### config.mk
export PLATFORM = asap7
export DESIGN_NAME = sar_conv_sequencer
export DESIGN_NICKNAME = d
export VERILOG_FILES = /design/src/rtl/sar_conv_sequencer.sv
export SDC_FILE = /design/constraint.sdc
export NUM_CORES = 1
export LEC_CHECK = 0
export ABC_AREA = 1
export BUFFER_PORTS_ARGS = -buffer_cell BUFx2_ASAP7_75t_R
export CAP_MARGIN = 10
export CELL_PAD_IN_SITES_DETAIL_PLACEMENT = 1
export CELL_PAD_IN_SITES_GLOBAL_PLACEMENT = 2
export CORE_MARGIN = 1.2
export CORE_UTILIZATION = 35
export CORNER = TC
export DETAILED_ROUTE_END_ITERATION = 10
export PLACE_DENSITY_LB_ADDON = 0.1
export SETUP_SLACK_MARGIN = 30.0
export SYNTH_ARGS = -nofsm -noshare
export SYNTH_HDL_FRONTEND = slang
export SYNTH_SLANG_ARGS = --single-unit
### constraint.sdc
# times in ps, capacitances in fF
create_clock -name clk_i -period 262 [get_ports clk_i]
set_input_delay 39.3 -clock clk_i [delete_from_list [all_inputs] [get_ports clk_i]]
set_output_delay 39.3 -clock clk_i [all_outputs]
set_load 5 [all_outputs]
### src/rtl/sar_conv_sequencer.sv
// Control sequencer for one 16-bit SAR conversion per request: steps the CORDIC phase, strobes the
// sample-and-hold, runs MSB-first bit trials and hands the result out on valid/ready.
// Optional build macro SAR_TIMEOUT_EN adds a bounded wait for sincos_tvalid with a sticky error.
module sar_conv_sequencer #(
    parameter int unsigned WIDTH          = 16,
    parameter logic [15:0] PHASE_INC      = 16'd256,
    parameter logic [15:0] PI_POS         = 16'h6488,
    parameter logic [15:0] PI_NEG         = 16'h9B78,
    parameter int unsigned CORDIC_TIMEOUT = 32
) (
    input  logic             clk_i,
    input  logic             rst_ni,
    input  logic             start_i,
    output logic [15:0]      phase_o,
    output logic             phase_tvalid_o,
    input  logic             sincos_tvalid_i,
    output logic             sample_hold_o,
    output logic [WIDTH-1:0] dac_code_o,
    input  logic             comparator_out_i,
    output logic [WIDTH-1:0] digital_out_o,
    output logic             data_valid_o,
    input  logic             data_ready_i,
    output logic             busy_o,
    output logic             timeout_err_o
);

    localparam int unsigned IdxW = (WIDTH > 1) ? $clog2(WIDTH) : 1;

    typedef enum logic [2:0] {
        StIdle,
        StPhase,
        StWait,
        StSample,
        StConvert,
        StDone
    } state_e;

    state_e            state_q, state_d;
    logic [15:0]       phase_q, phase_d;
    logic [WIDTH-1:0]  trial_q, trial_d;
    logic [WIDTH-1:0]  result_q, result_d;
    logic [WIDTH-1:0]  dac_hold_q, dac_hold_d;
    logic [IdxW-1:0]   idx_q, idx_d;
    logic [WIDTH-1:0]  bit_mask;
    logic signed [16:0] phase_sum;

    assign bit_mask  = {{(WIDTH-1){1'b0}}, 1'b1} << idx_q;
    // 17-bit signed sum so the +pi comparison cannot overflow
    assign phase_sum = $signed({phase_q[15], phase_q}) + $signed({PHASE_INC[15], PHASE_INC});

`ifdef SAR_TIMEOUT_EN
    localparam int unsigned CntW = $clog2(CORDIC_TIMEOUT + 1);
    logic [CntW-1:0] cnt_q, cnt_d;
    logic            err_q, err_d;
`else
    logic unused_timeout;
    assign unused_timeout = ^CORDIC_TIMEOUT;
`endif

    always_comb begin
        state_d    = state_q;
        phase_d    = phase_q;
        trial_d    = trial_q;
        result_d   = result_q;
        dac_hold_d = dac_hold_q;
        idx_d      = idx_q;
        dac_code_o = '0;
`ifdef SAR_TIMEOUT_EN
        cnt_d      = cnt_q;
        err_d      = err_q;
`endif
        unique case (state_q)
            StIdle: begin
                if (start_i) state_d = StPhase;
            end
            StPhase: begin
                state_d = StWait;
`ifdef SAR_TIMEOUT_EN
                cnt_d   = '0;
`endif
            end
            StWait: begin
                if (sincos_tvalid_i) begin
                    state_d = StSample;
`ifdef SAR_TIMEOUT_EN
                end else if (cnt_q == CntW'(CORDIC_TIMEOUT - 1)) begin
                    state_d = StIdle;
                    err_d   = 1'b1;
                end else begin
                    cnt_d = cnt_q + CntW'(1);
`endif
                end
            end
            StSample: begin
                dac_code_o = {1'b1, {(WIDTH-1){1'b0}}};
                trial_d    = '0;
                idx_d      = IdxW'(WIDTH - 1);
                state_d    = StConvert;
            end
            StConvert: begin
                dac_code_o     = trial_q | bit_mask;
                trial_d[idx_q] = comparator_out_i;
                if (idx_q == '0) begin
                    result_d   = trial_d;
                    dac_hold_d = dac_code_o;
                    state_d    = StDone;
                end else begin
                    idx_d = idx_q - IdxW'(1);
                end
            end
            StDone: begin
                dac_code_o = dac_hold_q;
                if (data_ready_i) begin
                    state_d = StIdle;
                    if (phase_sum < $signed({PI_POS[15], PI_POS})) phase_d = phase_sum[15:0];
                    else                                            phase_d = PI_NEG;
                end
            end
            default: state_d = StIdle;
        endcase
    end

    always_ff @(posedge clk_i or negedge rst_ni) begin
        if (!rst_ni) begin
            state_q    <= StIdle;
            phase_q    <= '0;
            trial_q    <= '0;
            result_q   <= '0;
            dac_hold_q <= '0;
            idx_q      <= '0;
`ifdef SAR_TIMEOUT_EN
            cnt_q      <= '0;
            err_q      <= 1'b0;
`endif
        end else begin
            state_q    <= state_d;
            phase_q    <= phase_d;
            trial_q    <= trial_d;
            result_q   <= result_d;
            dac_hold_q <= dac_hold_d;
            idx_q      <= idx_d;
`ifdef SAR_TIMEOUT_EN
            cnt_q      <= cnt_d;
            err_q      <= err_d;
`endif
        end
    end

    assign phase_o        = phase_q;
    assign phase_tvalid_o = (state_q == StPhase);
    assign sample_hold_o  = (state_q == StSample);
    assign digital_out_o  = result_q;
    assign data_valid_o   = (state_q == StDone);
    assign busy_o         = (state_q != StIdle);
`ifdef SAR_TIMEOUT_EN
    assign timeout_err_o  = err_q;
`else
    assign timeout_err_o  = 1'b0;
`endif

endmodule

After elaboration in Yosys (flattened, before gate mapping)
Cells that the tools add are included.
{"block": "totals", "elab_cells": 45, "input_bits": 6, "regBits": 71}
{"block": "classes", "shift": 1, "n_reduce_logical": 9, "mux": 13, "n_lt_le_gt_ge": 3, "n_bitwise": 1, "n_eq_ne": 10, "n_addsub": 2}
{"operator": "case mux 16 bit (3 select lines)", "count": 1}
{"operator": "case mux 16 bit (2 select lines)", "count": 1}
{"operator": "case mux 3 bit (6 select lines)", "count": 1}
{"operator": "adder 16 x 10 -> 17 bit (second input constant)", "count": 1}
{"operator": "< comparator 17 x 16 -> 1 bit (second input constant)", "count": 1}
{"operator": "bitwise mux 16 bit", "count": 1}
{"operator": "2-to-1 mux 16 bit", "count": 1}
{"operator": "OR 16 bit", "count": 1}
{"operator": "<< shifter 1 x 4 -> 16 bit (first input constant)", "count": 1}
{"operator": "2-to-1 mux 3 bit", "count": 4}
{"operator": "inequality test 2 bit (second input constant)", "count": 4}
{"operator": "case mux 4 bit (2 select lines)", "count": 1}
{"operator": "equality test 3 x 2 -> 1 bit (second input constant)", "count": 2}
{"operator": "equality test 3 bit (second input constant)", "count": 2}
{"operator": "AND reduction 2 bit", "count": 3}
{"operator": "< comparator 4 x 5 -> 1 bit (second input constant)", "count": 1}
{"operator": "demux 1 bit (select 4 bit)", "count": 1}
{"operator": ">= comparator 4 x 1 -> 1 bit (second input constant)", "count": 1}
{"operator": "logical NOT 4 bit", "count": 1}
{"operator": "2-to-1 mux 4 bit", "count": 1}
{"operator": "AND reduction 4 bit", "count": 1}
{"operator": "subtractor 4 x 1 -> 4 bit (second input constant)", "count": 1}
{"operator": "equality test 3 x 1 -> 1 bit (second input constant)", "count": 1}
{"operator": "logical NOT 3 bit", "count": 1}
{"operator": "other kinds (5)", "count": 5}

Longest topological paths before layout
Gate-level depths: netlist (run 1).
{"block": "depth", "word_depth": 6, "mapped_depth": 7, "mapped_depth_nobuf": 7}

Worst setup path before layout (run 1)
Ideal clock, no wire load.
{"block": "synth_timing", "kind": "flip-flop to output port", "start": "register state_q[1]", "end": "output dac_code_o[15]", "arrival_ps": 240.2, "path_buffers": 1, "slack_ps": -17.5, "stages_incl_launch_ff": 7, "cell_sequence": "DFFASRHQNx1 > AND2x4 > NAND2x2 > INVx5 > BUFx3 > OAI21x1 > NAND2x1"}
{"block": "synth_between", "elab_chain_cells": 2, "word_cells_on_any_way": 4, "classes_between": "eq/ne (3); mux (1)"}
{"item": "start, declared", "line_no": "38", "text": "state_e state_q, state_d;"}
{"item": "start signal, assigned", "line_no": "125", "text": "state_q <= StIdle;"}
{"item": "start signal, assigned", "line_no": "136", "text": "state_q <= state_d;"}
{"item": "equality test 3 bit or equality test 3 x 2 -> 1 bit (tied branches)", "line_no": "72", "text": "unique case (state_q)"}
{"item": "case mux 16 bit (3 select lines) (*)", "line_no": "72"}
{"item": "end, declared", "line_no": "18", "text": "output logic [WIDTH-1:0] dac_code_o,"}
Mark *: on every way between the ends. The rest lies on a longest branch, timed or not.

Worst setup path in the final report (run 1)
{"block": "layout_timing", "start": "register idx_q[0]", "end": "output dac_code_o[14]"}
{"block": "layout_between", "elab_chain_cells": 3}
{"item": "start, declared", "line_no": "43", "text": "logic [IdxW-1:0] idx_q, idx_d;"}
{"item": "start signal, assigned", "line_no": "141", "text": "idx_q <= idx_d;"}
{"item": "<< shifter 1 x 4 -> 16 bit", "line_no": "47", "text": "assign bit_mask = {{(WIDTH-1){1'b0}}, 1'b1} << idx_q;"}
{"item": "OR 16 bit", "line_no": "101", "text": "dac_code_o = trial_q | bit_mask;"}
{"item": "case mux 16 bit (3 select lines)", "line_no": "72"}
Every way passes these cells.

==> impl_metrics.toml, run 1 <==
[floorplan]
die_area_um2 = 215
rows = 44
die-height_um = 14.7
design.core.area_um2 = 145
die_x_um = 14.7
initial_core_util_pct = 36.3
io_pins = 59

[finish]
antennaDiodeCount = 0
drive_gt1_share_pct = 45.7
layout_common_cells = "BUFx3, OAI21x1, DFFASRHQNx1, TIEHIx1, BUFx6f"
nets = 620
area_delta_synth_final_pct = 51.6
final_cells = 707
nFillCells = 1047
layout_commonest_cell = "BUFx3"

[clock_tree]
h-tree-depth = 3
cts_buffers = 9
clkSinkCount = 64
clk_latency_ps = 63
cts_root_buf = "BUFx4"
clk_path_buf_depth = 2
cts_tree = "done"
cts.clk_slew.worst_paths_ps = 23

[detailed_routing]
dr_wl_m3_um = 707
drt-m2-wl_um = 565
via_per_inst = 5.97
wl_per_cell_um = 1.96
vias = 4224
antenna_left = 0
wl_m4_um = 79
totalWireLength_mm = 1.39
first_pass_iters = 4
drtIter0Drc = 39
drc = 0

[grt]
overflow = 0
grt_pass1_wl_mm = 2.14
track_usage_pct = 8.05
grt_pass1_vias = 4103
grt_start_max_net_pins = 32

[pwr]
vdd_drop_max_uv = 4160
powerDensity_mw_per_mm2 = 18400
p_total_mw = 1.47
p_leak_nw = 80.3

[status]
violations = "negative setup slack"
status = "finished, violations left"

[place]
place_congestion = 0.562
hpwl_um = 893
io_buffers = 53
placed_cells = 601

[timing]
report.final.setup_viol = 76
worst_pin_slew_ps = 72.8
maxSlewHeadroom_pct = 77.2
max_freq_mhz = 3060
grt_setup_unrepaired = "true"
hold_viol_final = 0
period_minus_slack_ps = 327
fin_crit_sh_pct = 125
setup_ws_ps = -64.7
fin_skew_ps = 4.34
slew_viol_final = 0
fin_setup_tns_ps = -1825

[logic_synthesis]
synth.largest_area_cell = "DFFASRHQNx1"
yosysWarningCount = 1
netlist.area_leader.share_pct = 46.2
syn_avg_cell_area_um2 = 0.145
ys_seq_elements = 64
synthTopCellsByArea = "DFFASRHQNx1, OAI21x1, NAND2x1, NOR2x1, AO21x1"
synth_cell_types = 32
seq_area_frac_synth_pct = 46.2
syn-cell-area_um2 = 52.6
synthCells = 362

[setup_path]
worstPathRequired_ps = 223
cp_max_fo = 5
arrival_ps = 287
cp-end-kind = "output port"
path_class = "flip-flop to output port"
critPathLaunchType = "flip-flop"

[run]
max_cap_viol_count = 0

[hold_path]
holdCritPathClass = "primary input to asynchronous set/reset pin"
## worst max-delay path, stage by stage (launching register included)
cell and delay (ps):
DFFASRHQNx1 79, BUFx6f 33, INVx4 9, NOR2x2 12, AND3x4 31, OAI21x1 18
OAI21x1 14, BUFx3 25
## cell usage after synthesis
library cell   n
BUFx3          3
INVx1         47
BUFx12f        2
AND2x2        10
AOI21x1        4
TIEHIx1        1
NOR3x1         4
OA31x2         1
XNOR2x2        1
INVx2          3
XOR2x2         2
NAND2x2        5
NOR2x1        30
INVx3          1
OAI22x1       11
NOR2x2         1
OA21x2         3
TIELOx1        1
BUFx4f         1
BUFx6f         2
NAND2x1       33
OAI21x1       65
AND2x4         1
BUFx2         12
AO31x2         1
INVx6          1
DFFASRHQNx1   64
OR3x1          9
AND3x1        11
AO21x1        28
NAND3x1        3
INVx5          1
## stage by stage
stage | instance area (um2) | worst slack [ps] | hold slack (ps) | util [%]
CTS | 75.8 | -62.4 | 8.04 | 52.3
finish | 79.7 | -64.7 | 9.86 | 55.0
detailed placement | 64.8 | -5.98 | 55.1 | 44.7
global placement | 64.8 | -2.15 | 55.1 | 44.7
global route | 79.7 | -77.2 | 9.09 | 55.0
floorplan | 55.6 | -10.4 | 18.1 | -
## path summary, 6_finish.rpt
kind	from	endpoint	slack [ps]	depth (start not counted)
max in group asynchronous	rst_ni	trial_q[14]	174	4
max	idx_q[0]	dac_code_o[14]	-65	7
max reg2reg	idx_q[2]	dac_hold_q[10]	-23	10
min	rst_ni	phase_o[15]	10	3
min reg2reg	digital_out_o[2]	digital_out_o[2]	56	1
min in group clk_i	data_ready_i	state_q[0]	11	3
## cell type report
cell class | count | area, um2 | area share (%)
Tie cell | 69 | 3.02 | 3.79
Sequential cell | 64 | 24.3 | 30.4
Clock buffer | 14 | 1.94 | 2.43
Clock inverter | 2 | 0.160 | 0.201
Timing Repair Buffer | 190 | 19.0 | 23.8
Inverter | 53 | 2.89 | 3.62
Multi-Input combinational cell | 223 | 25.4 | 31.9
Timing Repair inverter | 4 | 0.496 | 0.622
Tap cell | 88 | 2.57 | 3.22
## power by group
| group | internal [mW] | switching [mW] |
|---|---|---|
| sequential | 0.326 | 0.0548 |
| clock | 0.144 | 0.111 |
| combinational | 0.398 | 0.435 |
| total | 0.868 | 0.601 |
## state kept, by name, indices dropped and copies added (netlist names)
name	flops
state_q	3
idx_q	4
phase_o	9
digital_out_o	16
trial_q	16
dac_hold_q	16
## cell families after synthesis
kind of cell,share of synthesized area [%]
buffers and inverters,8.74
AOI/OAI and AO/OA,24.5
and+or+nand+nor,19.6
xor gates and xnor gates,0.915
other,0.166
DFF,46.2
## timing repair
item	in CTS	in global routing
setup buffers	52	28
gates cloned	7	0
setup endpoints to repair	84	90
resized for setup	108	32
hold buffers	3	0
endpoints found under the hold margin	17	0
pin swaps	38	24
## layer usage
metal | share of wire [%] | track usage (%) | vias to the layer above
M3 | 51 | 16.6 | 157
M7 | 0 | 0 | -
M5 | 2.5 | 2.42 | 0
M4 | 5.7 | 2.15 | 42
M2 | 41 | 18.0 | 2424
M6 | 0 | 0 | 0
M1 | - | - | 1601
Note: power is estimated with default switching activity, not from simulation.
==> run 2, diff against run 1 <==
Settings changed: CORE_UTILIZATION 35 to 39, MAX_ROUTING_LAYER set to M5.
Clock period 262 ps to 305 ps, I/O delays scaled along.
==> run 2 against run 1 <==
The run still ends with negative setup slack unresolved. Clock power down 31%. Sequential power fell by 13%. Combinational power fell by 29%. Highest routed layer unchanged.
==> impl_metrics.toml, run 2 (synthesis gave the netlist of run 1 again) <==
[timing]
fin_crit_sh_pct = 108
fin_skew_ps = 3.64
period_minus_slack_ps = 331
grt_setup_unrepaired = "true"
setup_ws_ps = -25.7
hold_viol_final = 0
max_freq_mhz = 3020
report.final.setup_viol = 16
maxSlewHeadroom_pct = 54.8
worst_pin_slew_ps = 145
slew_viol_final = 0
fin_setup_tns_ps = -292

[finish]
area_delta_synth_final_pct = 36.4
nFillCells = 949
layout_common_cells = "BUFx3, OAI21x1, DFFASRHQNx1, TIEHIx1, INVx1"
design_area_um2 = 71.7
layout_commonest_cell = "BUFx3"
drive_gt1_share_pct = 38.4
antennaDiodeCount = 0
nets = 558
multiInputGateArea_um2 = 25.4
seq_area_um2 = 24.3

[floorplan]
die-height_um = 14.0
io_pins = 59
rows = 42
die_area_um2 = 196
die_x_um = 14.0
initial_core_util_pct = 40.1
design.core.area_um2 = 131

[clock_tree]
cts.clk_slew.worst_paths_ps = 20
clkSinkCount = 64
cts_buffers = 9
cts_tree = "done"
clk_path_buf_depth = 2
h-tree-depth = 3
clk_latency_ps = 62
ctsHoldBuffers = 0
cts_root_buf = "BUFx4"

[setup_path]
critPathLaunchType = "flip-flop"
path_cells = "INVx1 > NOR2x1 > AND3x4 > OAI21x1 > OAI21x1 > BUFx3"
cp-end-kind = "output port"
path_common_cell = "OAI21x1"
max_stage_delay_ps = 83
crit_path_top_delay_cell = "DFFASRHQNx1"
cp_max_fo = 5
crit_family = "flip-flops"
crit_buf_inv = 2
arrival_ps = 285
worstPathRequired_ps = 259
path_class = "flip-flop to output port"

[place]
hpwl_um = 810
io_buffers = 53
place_congestion = 0.569
place_area_um2 = 61.6

[grt]
track_usage_pct = 10.0
overflow = 0
grt_pass1_wl_mm = 1.90
grt_start_max_net_pins = 65
grt_pass1_vias = 3764

[pwr]
vdd_drop_max_uv = 3700
p_leak_nw = 63.7
powerDensity_mw_per_mm2 = 15300

[run]
max_cap_viol_count = 0

[status]
status = "finished, violations left"
violations = "negative setup slack"

[detailed_routing]
wl_per_cell_um = 1.86
drtIter0Drc = 71
antenna_left = 0
first_pass_iters = 3
drc = 0
vias = 3844
totalWireLength_mm = 1.19
via_per_inst = 6.02

[hold_path]
holdCritPathClass = "primary input to asynchronous set/reset pin"
run 2: changes by cell type in the layout (fill, tap and decap cells not counted), sizes merged:
cell,change
BUF,-62
INV,-2
run 2: through the flow:
stage          hold slack [ps]  util (%)  total power [mW]  instances  setup slack [ps]
2_1_floorplan             24.6         -             0.694        429              28.7
3_3_place_gp              56.3      47.0             0.792        565              9.89
3_5_place_dp              56.5      47.0             0.795        565              9.13
4_1_cts                   8.51      53.5              1.09        630             -27.5
5_1_grt                   1.14      54.7              1.14        639             -39.0
6_report                  3.22      54.7              1.10        639             -25.7
run 2: cell type report:
class / instances / share of cell area (%)
clock buffers: 14 / 2.22
inverters: 53 / 3.74
multi-input cells: 223 / 35.4
flip-flops and latches: 64 / 33.8
well taps: 84 / 3.42
tie cells: 69 / 4.21
repair buffers: 128 / 16.7
repair inverters: 4 / 0.549
run 2: timing repair:
| action | in CTS | in global routing |
|---|---|---|
| setup buffers | 46 | 9 |
| cloned | 5 | 0 |
| resized for setup | 68 | 19 |
| endpoints found under the setup margin | 50 | 49 |
| pin swaps | 29 | 16 |
run 2: per-layer routing:
metal | up-vias | global-route usage, % | part of all wire [%] | wire, um
M1 | 1476 | - | - | -
M2 | 2211 | 17.2 | 42 | 494
M3 | 119 | 15.7 | 51 | 599
M4 | 38 | 1.88 | 4.3 | 51
M5 | 0 | 2.77 | 3.3 | 39
M6 | 0 | - | 0 | 0
M7 | - | - | 0 | 0
run 2: worst register-to-register path, stage by stage (launching register included):
cell,delay (ps)
DFFASRHQNx1,70
AND2x4,29
NAND2x2,16
BUFx6f,25
INVx6,13
BUFx6f,19
NAND2x2,16
BUFx6f,26
BUFx6f,22
INVx5,10
OAI21x1,13
run 2: report_power, final:
group / total [mW] / internal [mW] / leakage (nW) / switching (mW)
combinational: 0.591 / 0.253 / 51.4 / 0.338
sequential: 0.331 / 0.280 / 10.4 / 0.0504
clock: 0.175 / 0.0919 / 1.93 / 0.0826
total: 1.10 / 0.625 / 63.7 / 0.471
run 2: worst paths after layout:
kind / end / from / cells past startpoint / slack (ps)
max: dac_code_o[6] / idx_q[0] / 6 / -26
min: dac_hold_q[6] / rst_ni / 2 / 3
max reg2reg: digital_out_o[6] / state_q[1] / 10 / 27
min reg2reg: phase_o[6] / phase_o[6] / 1 / 56
max in group asynchronous: trial_q[1] / rst_ni / 2 / 257
min in group clk_i: state_q[0] / data_ready_i / 3 / 16
